<file path="src/rtl/commit_arbiter.sv">
// commit_arbiter: burst-weighted round-robin arbiter feeding the single ROB write port.
// Define COMMIT_ARBITER_STATS_EN to add commit/conflict statistics counters.
`default_nettype none

module commit_arbiter #(
  parameter int NUM_CH = 3,
  parameter int TAG_W  = 6,
  parameter int DATA_W = 32,
  parameter int BURST  = 2
) (
  input  logic                          clk_i,
  input  logic                          rst_n_i,
  input  logic                          flush_i,
  input  logic [NUM_CH-1:0]             channel_valid_i,
  input  logic [NUM_CH-1:0][TAG_W-1:0]  channel_tag_i,
  input  logic [NUM_CH-1:0][DATA_W-1:0] channel_data_i,
  output logic [NUM_CH-1:0]             channel_ready_o,
  input  logic                          rob_ready_i,
  output logic                          rob_write_o,
  output logic [TAG_W-1:0]              rob_tag_o,
  output logic [DATA_W-1:0]             rob_entry_o,
  output logic [$clog2(NUM_CH)-1:0]     rob_channel_o
`ifdef COMMIT_ARBITER_STATS_EN
  ,
  output logic [31:0]                   commit_count_o,
  output logic [31:0]                   conflict_count_o
`endif
);

  localparam int CH_W  = $clog2(NUM_CH);
  localparam int CNT_W = $clog2(BURST + 1);
  localparam logic [CH_W-1:0]  LAST_CH   = CH_W'(NUM_CH - 1);
  localparam logic [CNT_W-1:0] BURST_MAX = CNT_W'(BURST);

  logic [CH_W-1:0]  cur;
  logic [CNT_W-1:0] burst_cnt;
  logic             slot_free;
  logic             hold;
  logic             grant_en;
  logic             handshake;
  logic [CH_W-1:0]  scan_idx;
  logic [CH_W-1:0]  search_idx;
  logic [CH_W-1:0]  grant_idx;

  assign slot_free = !rob_write_o || rob_ready_i;
  assign hold      = channel_valid_i[cur] && (burst_cnt < BURST_MAX);
  assign grant_idx = hold ? cur : search_idx;
  assign grant_en  = rst_n_i && slot_free && !flush_i && (|channel_valid_i);
  assign handshake = |(channel_valid_i & channel_ready_o);

  // Scan from the farthest offset down so the nearest valid channel after cur wins; cur itself is last.
  always_comb begin
    search_idx = cur;
    scan_idx   = cur;
    for (int i = NUM_CH; i >= 1; i--) begin
      scan_idx = CH_W'((int'(cur) + i) % NUM_CH);
      if (channel_valid_i[scan_idx]) search_idx = scan_idx;
    end
  end

  always_comb begin
    channel_ready_o = '0;
    if (grant_en) channel_ready_o[grant_idx] = 1'b1;
  end

  always_ff @(posedge clk_i) begin
    if (!rst_n_i) begin
      rob_write_o   <= 1'b0;
      rob_tag_o     <= '0;
      rob_entry_o   <= '0;
      rob_channel_o <= '0;
      cur           <= LAST_CH;
      burst_cnt     <= BURST_MAX;
    end else if (flush_i) begin
      rob_write_o   <= 1'b0;
      cur           <= LAST_CH;
      burst_cnt     <= BURST_MAX;
    end else if (handshake) begin
      rob_write_o   <= 1'b1;
      rob_tag_o     <= channel_tag_i[grant_idx];
      rob_entry_o   <= channel_data_i[grant_idx];
      rob_channel_o <= grant_idx;
      if (hold) begin
        burst_cnt <= burst_cnt + CNT_W'(1);
      end else begin
        cur       <= grant_idx;
        burst_cnt <= CNT_W'(1);
      end
    end else if (rob_ready_i) begin
      rob_write_o <= 1'b0;
    end
  end

`ifdef COMMIT_ARBITER_STATS_EN
  logic conflict;
  assign conflict = handshake && (|(channel_valid_i & ~channel_ready_o));

  // Statistics survive flush; only reset clears them.
  always_ff @(posedge clk_i) begin
    if (!rst_n_i) begin
      commit_count_o   <= '0;
      conflict_count_o <= '0;
    end else begin
      if (rob_write_o && rob_ready_i) commit_count_o <= commit_count_o + 32'd1;
      if (conflict) conflict_count_o <= conflict_count_o + 32'd1;
    end
  end
`endif

endmodule

`default_nettype wire

</file>
<file path="config.mk">
export PLATFORM = asap7
export DESIGN_NAME = commit_arbiter
export DESIGN_NICKNAME = d
export VERILOG_FILES = /design/src/rtl/commit_arbiter.sv
export SDC_FILE = /design/constraint.sdc
export NUM_CORES = 1
export LEC_CHECK = 0
export ABC_CLOCK_PERIOD_IN_PS = 350
export BUFFER_PORTS_ARGS = -buffer_cell BUFx4_ASAP7_75t_R
export CAP_MARGIN = 20
export CORE_ASPECT_RATIO = 1.4
export CORE_UTILIZATION = 35
export CORNER = TC
export CTS_CLUSTER_DIAMETER = 15
export DETAILED_ROUTE_END_ITERATION = 6
export GPL_TIMING_DRIVEN = 0
export PLACE_DENSITY = 0.57
export SLEW_MARGIN = 5
export SYNTH_ARGS = -nofsm -noshare
export SYNTH_HDL_FRONTEND = slang
export SYNTH_SLANG_ARGS = --single-unit
</file>
<file path="constraint.sdc">
# times in ps, capacitances in fF
create_clock -name clk_i -period 350 [get_ports clk_i]
set_input_delay 17.5 -clock clk_i [delete_from_list [all_inputs] [get_ports clk_i]]
set_output_delay 17.5 -clock clk_i [all_outputs]
set_load 2 [all_outputs]
</file>
Word-level counts from Yosys, hierarchy flattened

Cells that the tools add are included.
W data, S select, Z words.

Output and inout port bits: 44
Bits in registers: 45
Word-level logic and storage cells: 60
Input port bits: 121

Div/mod/pow operators: 3
Multiplexer cells: 22
Bitwise gates (word level): 4
$add $sub $neg: 4
$lt $le $gt $ge: 7
Reduce and logical (&&, ||, !) cells: 14

Operator list:

| operator                | count |
|---|---|
| $mod A32 B3 Y32 const B | 3 |
| $bmux W32 S2            | 1 |
| $mux W32                | 1 |
| $lt A2 B3 Y1 const B    | 5 |
| $bmux W6 S2             | 1 |
| $mux W2                 | 5 |
| $bmux W1 S2             | 4 |
| $mux W1                 | 7 |
| $add A2 B2 Y3 const B   | 2 |
| $mux W6                 | 1 |
| $reduce_or A3 Y1        | 2 |
| $logic_and A1 B1 Y1     | 5 |
| $reduce_and A2 Y1       | 2 |
| $add A2 B1 Y3 const B   | 1 |
| $and A3 B3 Y3           | 1 |
| $mux W3                 | 1 |
| $not A1 Y1              | 3 |
| $add A2 B1 Y2 const B   | 1 |
| $demux W1 S2            | 1 |
| $ge A2 B1 Y1 const B    | 1 |
| $logic_not A1 Y1        | 2 |
| $lt A2 B2 Y1 const B    | 1 |
| $reduce_bool A2 Y1      | 1 |
| $reduce_or A2 Y1        | 1 |
| $logic_or A1 B1 Y1      | 1 |

Logic depth before layout (Yosys ltp)

Gate-level depths: netlist of the first run.

Word-level depth: 16
Mapped depth: 8
Mapped depth without buffers: 5

Worst setup path before layout of the first run

OpenSTA, ideal clock, no wires.

Path type: reg2reg
Start: register cur[0]
End: register rob_tag_o[3]
Arrival time: 256.9 ps
Setup time: 16.9 ps
Buffers on the path: 2
Cell stages (with the launch flop): 8
Data required time: 333.1 ps
Setup slack: 76.2 ps
Cells stage by stage: DFFHQNx1 > INVx2 > OR3x1 > BUFx2 > BUFx2 > AND5x1 > AO211x2 > AO21x2

Longest elaborated chain between the ends: 16
Elaborated cells on any way between the ends: 30
Classes of those cells: add/sub (3); div (3); order compare (2); mux (17); bitwise (1); reduce/logical (4)

RTL lines:

| what                                                               | RTL line | source |
|---|---|---|
| start, declared                                                    | 35       | `logic [CH_W-1:0] cur;` |
| start signal, assigned                                             | 86       | `cur <= grant_idx;` |
| $add A2 B2 Y3                                                      | 56       | `scan_idx = CH_W'((int'(cur) + i) % NUM_CH);` |
| $mod A32 B3 Y32                                                    | 56       |  |
| $bmux W1 S2                                                        | 57       | `if (channel_valid_i[scan_idx]) search_idx = scan_idx;` |
| $mux W1 (not written as such)                                      | 57       |  |
| $mux W2 (3 in series)                                              | 57       |  |
| $mux W2 *                                                          | 47       | `assign grant_idx = hold ? cur : search_idx;` |
| $lt A2 B3 Y1 (not written as such) or $ge A2 B1 Y1 (tied branches) | 63       | `if (grant_en) channel_ready_o[grant_idx] = 1'b1;` |
| $logic_and A1 B1 Y1 (not written as such)                          | 63       |  |
| $mux W1 (not written as such)                                      | 63       |  |
| $demux W1 S2                                                       | 63       |  |
| $mux W3                                                            | 63       |  |
| $and A3 B3 Y3                                                      | 49       | `assign handshake = \|(channel_valid_i & channel_ready_o);` |
| $reduce_or A3 Y1                                                   | 49       |  |
| $reduce_and A2 Y1 (no source line)                                 | --       |  |
| end signal, assigned                                               | 80       | `rob_tag_o <= channel_tag_i[grant_idx];` |
| end, declared                                                      | 20       | `output logic [TAG_W-1:0] rob_tag_o,` |

Mark *: on every way between the ends. The rest lies on a longest branch, timed or not. The select of a mux whose other input is x is not followed.
A chain may end at the register's enable or synchronous reset.

Worst setup path in the final report of the first run

Start: register cur[1]
End: output port channel_ready_o[0]

Longest elaborated chain between the ends: 13
Elaborated cells on any way between the ends: 25
Classes of those cells: add/sub (3); div (3); order compare (2); mux (15); reduce/logical (2)

RTL lines:

| what                                                               | RTL line | source |
|---|---|---|
| $add A2 B2 Y3                                                      | 56       |  |
| $mod A32 B3 Y32                                                    | 56       |  |
| $bmux W1 S2                                                        | 57       |  |
| $mux W1 (not written as such)                                      | 57       |  |
| $mux W2 (3 in series)                                              | 57       |  |
| $mux W2 *                                                          | 47       |  |
| $lt A2 B3 Y1 (not written as such) or $ge A2 B1 Y1 (tied branches) | 63       |  |
| $logic_and A1 B1 Y1 (not written as such)                          | 63       |  |
| $mux W1 (not written as such)                                      | 63       |  |
| $demux W1 S2 *                                                     | 63       |  |
| $mux W3 *                                                          | 63       |  |
| end, declared                                                      | 17       | `output logic [NUM_CH-1:0] channel_ready_o,` |

Marks and branches as above.

==> results of run 1 <==
-- cells in the final DEF (no fill, tap or decap), types with 2 or more instances in the layout --
| cell | n |
|---|---|
| BUFx4 | 165 |
| AND3x1 | 118 |
| BUFx2 | 67 |
| AO21x1 | 54 |
| OA21x2 | 47 |
| INVx1 | 45 |
| DFFHQNx1 | 44 |
| AO211x2 | 40 |
| AO32x1 | 40 |
| OA211x2 | 39 |
| AND5x1 | 38 |
| AO21x2 | 29 |
| BUFx3 | 27 |
| OR3x1 | 9 |
| BUFx6f | 8 |
| NAND2x1 | 6 |
| BUFx4f | 4 |
| NOR2x1 | 3 |
| AND2x2 | 3 |
| OR2x2 | 2 |
| INVx2 | 2 |
| INVx3 | 2 |
| OAI21x1 | 2 |
| AO22x1 | 2 |
| BUFx10 | 2 |
-- stage by stage --
stage | setup TNS, ps | utilization, % | area, um^2 | total power, mW | setup WS [ps]
floorplan | 0 | - | 72.1 | 0.474 | 76.2
global placement | 0 | 45.5 | 92.2 | 0.584 | 48.1
detailed placement | 0 | 45.5 | 92.2 | 0.587 | 43.7
CTS | 0 | 46.4 | 93.9 | 0.696 | 4.07
global route | -2.12 | 46.8 | 94.8 | 0.724 | -2.12
finish | 0 | 46.8 | 94.8 | 0.702 | 8.33
-- power by group --
part | total, mW | internal, mW | switching [mW]
registers | 0.198 | 0.190 | 0.00814
clock network | 0.107 | 0.0527 | 0.0544
logic | 0.396 | 0.225 | 0.171
total | 0.702 | 0.468 | 0.233
-- final timing paths --
path | from | endpoint | slack, ps | depth (start not counted)
setup / recovery | cur[1] | channel_ready_o[0] | 8 | 7
hold / removal | channel_valid_i[1] | cur[0] | 9 | 4
setup reg to reg | cur[0] | rob_entry_o[19] | 38 | 7
hold reg to reg | burst_cnt[0] | burst_cnt[0] | 66 | 2
-- tightest hold or removal path, delay by kind of cell --
family,cells,cell delay [ps]
AOI/OAI and AO/OA,2,43
buffers and inverters,1,16
and+or+nand+nor,1,8
-- state kept, by name (all words and copies together), names as in the netlist --
name           flops
rob_entry_o       32
rob_tag_o          6
burst_cnt          2
cur                2
rob_channel_o      2
rob_write_o        1
-- routing by layer --
metal	vias to the layer above	GRT usage, %	routed length, um
M1	2769	-	-
M2	3823	21.3	823
M3	490	22.3	1190
M4	104	2.17	190
M5	0	3.72	116
M6	0	0	0
M7	-	0	0
-- cells by family after synthesis --
logic type	count (synthesis)	synth area share, %
compound gates	256	44.5
fa+ha+maj	1	0.182
buf+inv	138	13.1
flops	45	18.2
simple gates	184	24.1
-- layout make-up --
cell class	instances	area, um^2
buffer	87	7.23
clock buffer	8	0.991
fill	1158	108
inverter	50	2.32
multi-input combinational	441	49.6
sequential	45	13.1
tap	124	3.62
timing repair buffer	178	17.9
-- repair_timing --
| item | CTS | global route |
|---|---|---|
| hold buffers | 1 | 0 |
| resized for setup | 7 | 2 |
| cloned | 0 | 1 |
| endpoints found under the setup margin | 3 | 3 |
| pin swaps | 1 | 1 |
| setup buffers | 5 | 10 |
| endpoints found under the hold margin | 1 | 0 |
==> reports/qor.yml, run 1 <==
status: "completed"
cp-start-kind: "flop"
drc_errors: 0
slew_viol_final: 0
grt_usage_pct: 10.2
final_cells: 933
slew_headroom_pct: 81.8
post_synth_main_area_contributors: "DFFHQNx1, AND3x1, AO211x2"
vias_per_cell: 7.70
synth.most_common_cell: "AND3x1"
clkSlewWorstSetupHoldPaths_ps: 27
grt_start_max_net_pins: 14
synthCells: 624
arrival_ps: 324
synth.yosys.seq_area_share_pct: 18.2
setup-violations-final: 0
pin_count: 165
synth_area_leader_cell: "DFFHQNx1"
grt_pass1_vias: 6854
start_util_pct: 35.6
cts.sinks: 45
final_nets: 929
dp.cells: 909
cts_buffer_depth: 2
clock-root-buffer: "BUFx4"
ys_top_cells_by_count: "AND3x1, BUFx2, AO21x1"
p_per_area_nw_per_um2: 7400
fp.coreArea_um2: 202
synth_top_area_share_pct: 18.2
synth_ff_type: "DFFHQNx1"
die_w_um: 14.1
grt_overflow: 0
ys_types: 31
vdd_drop_max_mv: 1.84
p_leak_nw: 81.8
synth_warnings: 1
diodes: 0
critical_path_class: "flop to primary output"
syn-num-nets: 745
fin_worst_skew_ps: 2.38
finalCriticalPeriod_ps: 342
dp_hpwl_mm: 1.81
critPathMaxFanout: 7
critPathTopFamily: "simple AND/OR/NAND/NOR gates"
postRouteAntennaNets: 0
numCtsBuffers: 5
gp_congestion: 0.542
htreeDepth: 2
crit_slowest_cell: "DFFHQNx1"
min_path_type: "primary input to flop"
ys_ff_latch: 45
initialDrtViolationCount: 157
areaGrowthSynthToFinish_pct: 31.4
end_kind: "primary output"
die-area_um2: 268
path_buf_inv: 3
wl_per_cell_um: 2.49
vias: 7186
fmax_mhz: 2930
clkLatencyLatePin_ps: 58
finalCritPeriodShare_pct: 97.6
maxCapViolations: 0
synthesis.area_um2: 72.1
firstDrtPassIters: 4
cts_tree: "done"
crit_required_ps: 333
critical_path.most_common_cell: "BUFx6f"
rows: 62
grt_pass1_wl_mm: 3.54
hold-worst-slack_ps: 8.97
drive_above_1_share_pct: 55.0
rsz0062_at_grt: "true"
syn_avg_cell_area_um2: 0.116
tightest_slew_ps: 58.3
async_reset_ff_share_pct: 0
cpPeakStageDelay_ps: 70
crit_chain: "BUFx6f > OA211x2 > OR4x2 > BUFx6f > AND3x1 > NOR3x1 > BUFx4f"
hold_viol: 0
die_h_um: 19.0
port_buffers: 161
drt_wl_total_mm: 2.32
Power figures use the tool's default switching activity.
==> run 2, diff against run 1 <==
==> constraint.sdc (replaced) <==
# times in ps, capacitances in fF
create_clock -name clk_i -period 350 [get_ports clk_i]
set_input_delay 17.5 -clock clk_i [delete_from_list [all_inputs] [get_ports clk_i]]
set_output_delay 17.5 -clock clk_i [all_outputs]
set_load 10 [all_outputs]
==> run 2 against run 1 <==
Die area unchanged. Setup slack worse by 3.8 ps. Clock skew down 0.055 ps. Global-route usage barely moved. Utilization shrank 0.42 points. Via count down 0.57%. Combinational power is 18% higher. Sequential share of layout area up 0.12 points. Cell area is 0.89% lower. Sequential power barely moved. Clock power about the same.
==> reports/qor.yml, run 2 (synthesis results as in run 1) <==
status: "completed"
start_util_pct: 35.6
die_w_um: 14.1
top_regs: "rob_entry_o x32, rob_tag_o x6"
whs_endpoint: "cur[0]"
htreeDepth: 2
cts.sinks: 45
firstDrtPassIters: 4
r2r-start: "cur[0]"
gp_congestion: 0.542
cp-start-kind: "flop"
final_cell_mix: "BUFx4, AND3x1, BUFx2"
port_buffers: 161
critical_path.most_common_cell: "BUFx6f"
cpPeakStageDelay_ps: 70
rsz0062_at_grt: "true"
critPathTopFamily: "simple AND/OR/NAND/NOR gates"
tns_ps: 0
maxCapViolations: 0
setup_slack_ps: 4.52
areaGrowthSynthToFinish_pct: 30.3
final_nets: 919
vias_per_cell: 7.74
power_mw: 0.774
die_h_um: 19.0
numCtsBuffers: 5
p_per_area_nw_per_um2: 8230
clkSlewWorstSetupHoldPaths_ps: 27
crit_slowest_cell: "DFFHQNx1"
diodes: 0
postRouteAntennaNets: 0
setup-violations-final: 0
r2r_cells: 7
initialDrtViolationCount: 138
pin_count: 165
grt_pass1_vias: 6862
critPathMaxFanout: 7
final_util_pct: 46.4
crit_chain: "BUFx6f > OA211x2 > OR4x2 > BUFx6f > AND3x1 > NOR3x1 > BUFx6f"
grt_start_max_net_pins: 14
tightest_slew_ps: 59.6
finalCriticalPeriod_ps: 345
wl_m2_um: 808
die-area_um2: 268
hp-start: "channel_valid_i[1]"
cp.depth: 7
wl_per_cell_um: 2.50
top_register: "rob_entry_o"
fp.coreArea_um2: 202
cts_buffer_depth: 2
largest_reg_flops: 32
min_path_type: "primary input to flop"
hold_depth: 4
grt_overflow: 0
crit_required_ps: 333
worstReg2RegEnd: "rob_entry_o[16]"
drt_wl_total_mm: 2.30
fmax_mhz: 2890
cts_tree: "done"
fin_worst_skew_ps: 2.33
slew_viol_final: 0
fin_area_um2: 94.0
critical_path_class: "flop to primary output"
ff2ff_setup_slack_ps: 40
grt_usage_pct: 10.3
rows: 62
vias: 7145
path_buf_inv: 3
drive_above_1_share_pct: 54.4
dp_hpwl_mm: 1.81
p_leak_nw: 80.8
placed_area_um2: 92.2
final_common_cell: "BUFx4"
finalCritPeriodShare_pct: 98.7
wl_m3_mm: 1.19
hold_viol: 0
arrival_ps: 328
drc_errors: 0
vdd_drop_max_mv: 1.87
grt_pass1_wl_mm: 3.54
clkLatencyLatePin_ps: 58
end_kind: "primary output"
clock-root-buffer: "BUFx4"
slew_headroom_pct: 81.4
pre_cts_slack_ps: 42.0
route.m4.wl_um: 191
-- run 2: cell types whose count changed in the layout (fill, tap and decap cells not counted), sizes merged --
cell | previous run | this run
BUF | 273 | 263
-- run 2: worst min-delay path, delay by kind of cell --
kind / cells / cell delay [ps]
AOI/OAI and AO/OA: 2 / 43
buffers and inverters: 1 / 16
and+or+nand+nor: 1 / 8
-- run 2: repair_timing --
item                                   4_1_cts  5_1_grt
endpoints found under the hold margin        1        0
resized for setup                            9        0
setup buffers                                6        0
pin swaps                                    1        0
setup endpoints to repair                    3        1
hold buffers                                 1        0
-- run 2: stage by stage --
stage,hold WS [ps],instances
4_1_cts,6.49,923
6_report,8.83,923
5_1_grt,9.08,923
3_3_place_gp,61.3,909
2_1_floorplan,36.6,624
3_5_place_dp,61.2,909
-- run 2: worst max-delay path by stage --
stage / from / endpoint / slack (ps)
floorplan: cur[1] / channel_ready_o[0] / 58
global placement: cur[1] / channel_ready_o[0] / 42
detailed placement: cur[0] / channel_ready_o[0] / 42
CTS: cur[1] / channel_ready_o[0] / 2
global route: cur[1] / channel_ready_o[0] / -7
finish: cur[1] / channel_ready_o[0] / 5
-- run 2: final cells by class --
cell class	count	area [um^2]
Buffer	87	7.23
Inverter	50	2.30
Multi-Input combinational cell	441	49.6
Clock buffer	8	0.991
Sequential cell	45	13.1
Timing Repair Buffer	168	17.1
Tap cell	124	3.62
Fill cell	1144	109
-- run 2: metal layers --
metal / vias to the layer above / share of wire, % / GRT usage, %
M1: 2749 / - / -
M7: - / 0 / 0
M3: 515 / 51 / 22.4
M2: 3775 / 35 / 21.3
M4: 106 / 8.3 / 2.17
M5: 0 / 5.1 / 3.74
M6: 0 / 0 / 0
-- run 2: report_power, final --
part	total, mW	internal, mW	switching [mW]
combinational	0.469	0.222	0.247
clock	0.107	0.0527	0.0544
sequential	0.198	0.190	0.00810
==> run 3, diff against run 2 <==
--- a/config.mk
+++ b/config.mk
@@ -14,7 +14,6 @@
 export CTS_CLUSTER_DIAMETER = 15
 export DETAILED_ROUTE_END_ITERATION = 6
 export GPL_TIMING_DRIVEN = 0
-export PLACE_DENSITY = 0.57
 export SLEW_MARGIN = 5
 export SYNTH_ARGS = -nofsm -noshare
 export SYNTH_HDL_FRONTEND = slang
==> run 3 against run 2 <==
Count of clock-buffer cells in the layout is the same. Via count is 0.97% higher. Register-to-register slack worse by 9 ps. The flow now finishes with violations (negative setup slack). Utilization increased by 0.44 points. Setup slack got worse by 11 ps. First-iteration DRC count rose by 44%. Sequential share of layout area decreased by 0.13 points.
==> reports/qor.yml, run 3 (synthesis results as in run 1) <==
power_mw: 0.788
critical_path_class: "flop to primary output"
grt_usage_pct: 10.0
htreeDepth: 2
diodes: 0
setup-violations-final: 1
rows: 62
grt_pass1_wl_mm: 3.45
vdd_drop_max_mv: 1.93
finalCritPeriodShare_pct: 102
pre_cts_slack_ps: 41.8
cts_buffer_depth: 2
critPathMaxFanout: 6
vias: 7214
rsz0062_at_grt: "true"
vias_per_cell: 7.74
areaGrowthSynthToFinish_pct: 31.5
final_common_cell: "BUFx4"
dp_hpwl_mm: 1.81
fin_area_um2: 94.9
clkSlewWorstSetupHoldPaths_ps: 28
drt_wl_total_mm: 2.30
hold_viol: 0
clock-root-buffer: "BUFx4"
p_comb_share_pct: 60.3
gp_congestion: 0.554
numCtsBuffers: 5
cts.sinks: 45
pin_count: 165
p_clk_share_pct: 14.6
fmax_mhz: 2810
power.share.switching_pct: 39.6
postRouteAntennaNets: 0
fp.coreArea_um2: 202
setup_slack_ps: -6.09
die_h_um: 19.0
slew_headroom_pct: 81.8
top_regs: "rob_entry_o x32, rob_tag_o x6"
min_path_type: "primary input to flop"
end_kind: "primary output"
grt_overflow: 0
violations: "negative setup slack"
die-area_um2: 268
arrival_ps: 339
port_buffers: 161
p_per_area_nw_per_um2: 8310
cp-start-kind: "flop"
top_register: "rob_entry_o"
tns_ps: -6.09
p_leak_nw: 82.1
cts_tree: "done"
final_cell_mix: "BUFx4, AND3x1, BUFx2"
intPower_mw: 0.476
drive_above_1_share_pct: 55.0
seq_power_share_pct: 25.1
fin_worst_skew_ps: 3.14
largest_reg_flops: 32
grt_pass1_vias: 6845
slew_viol_final: 0
clkLatencyLatePin_ps: 59
switching_power_mw: 0.312
crit_required_ps: 333
dp.cells: 909
start_util_pct: 35.6
firstDrtPassIters: 4
maxCapViolations: 0
die_w_um: 14.1
status: "finished, violations left"
initialDrtViolationCount: 199
final_nets: 928
tightest_slew_ps: 58.4
final_cells: 932
wl_per_cell_um: 2.47
grt_start_max_net_pins: 14
placed_area_um2: 92.2
drc_errors: 0
finalCriticalPeriod_ps: 356
run 3: power groups by stage:
| stage | clock network [mW] | logic, mW | registers, mW |
|---|---|---|---|
| finish | 0.115 | 0.475 | 0.198 |
| CTS | 0.116 | 0.468 | 0.198 |
| floorplan | 0 | 0.348 | 0.204 |
| global placement | 0 | 0.459 | 0.204 |
| global route | 0.120 | 0.490 | 0.199 |
| detailed placement | 0 | 0.462 | 0.204 |
run 3: path summary, 6_finish.rpt:
path | end | cells past startpoint | from | slack (ps)
max | channel_ready_o[0] | 7 | cur[1] | -6
max reg2reg | rob_entry_o[16] | 8 | cur[0] | 31
min reg2reg | burst_cnt[0] | 2 | burst_cnt[0] | 64
min | cur[0] | 4 | channel_valid_i[1] | 9
run 3: what timing repair did:
action | 4_1_cts | 5_1_grt
endpoints found under the hold margin | 1 | 0
hold buffers | 1 | 0
endpoints found under the setup margin | 3 | 3
cloned | 0 | 1
setup buffers | 6 | 8
gates resized for setup | 6 | 3
pin swaps | 1 | 1
run 3: final cells by class:
class	instances	area, um^2
multi-input cells	441	49.6
clock buffers	8	1.09
flip-flops and latches	45	13.1
inverters	50	2.30
plain buffers	87	7.23
repair buffers	177	17.9
well taps	124	3.62
fillers	1136	108
run 3: per-stage QoR:
step	util, %	hold WS (ps)
2_1_floorplan	-	36.6
3_3_place_gp	45.5	61.3
3_5_place_dp	45.5	61.5
4_1_cts	46.4	8.57
5_1_grt	46.9	7.40
6_report	46.9	8.53
run 3: critical path, stage by stage, from the launching register on:
cell	delay, ps
DFFHQNx1	70
BUFx6f	28
OA211x2	31
OR4x2	58
BUFx6f	26
AND3x1	19
NOR3x1	17
BUFx6f	26
run 3: routing by layer:
metal / share of wire (%) / up-vias / GRT usage [%] / wire [um]
M7: 0 / - / 0 / 0
M3: 52 / 530 / 21.9 / 1190
M1: - / 2767 / - / -
M6: 0 / 0 / 0 / 0
M2: 33 / 3798 / 20.0 / 769
M4: 9.3 / 119 / 2.83 / 215
M5: 5.6 / 0 / 3.98 / 130
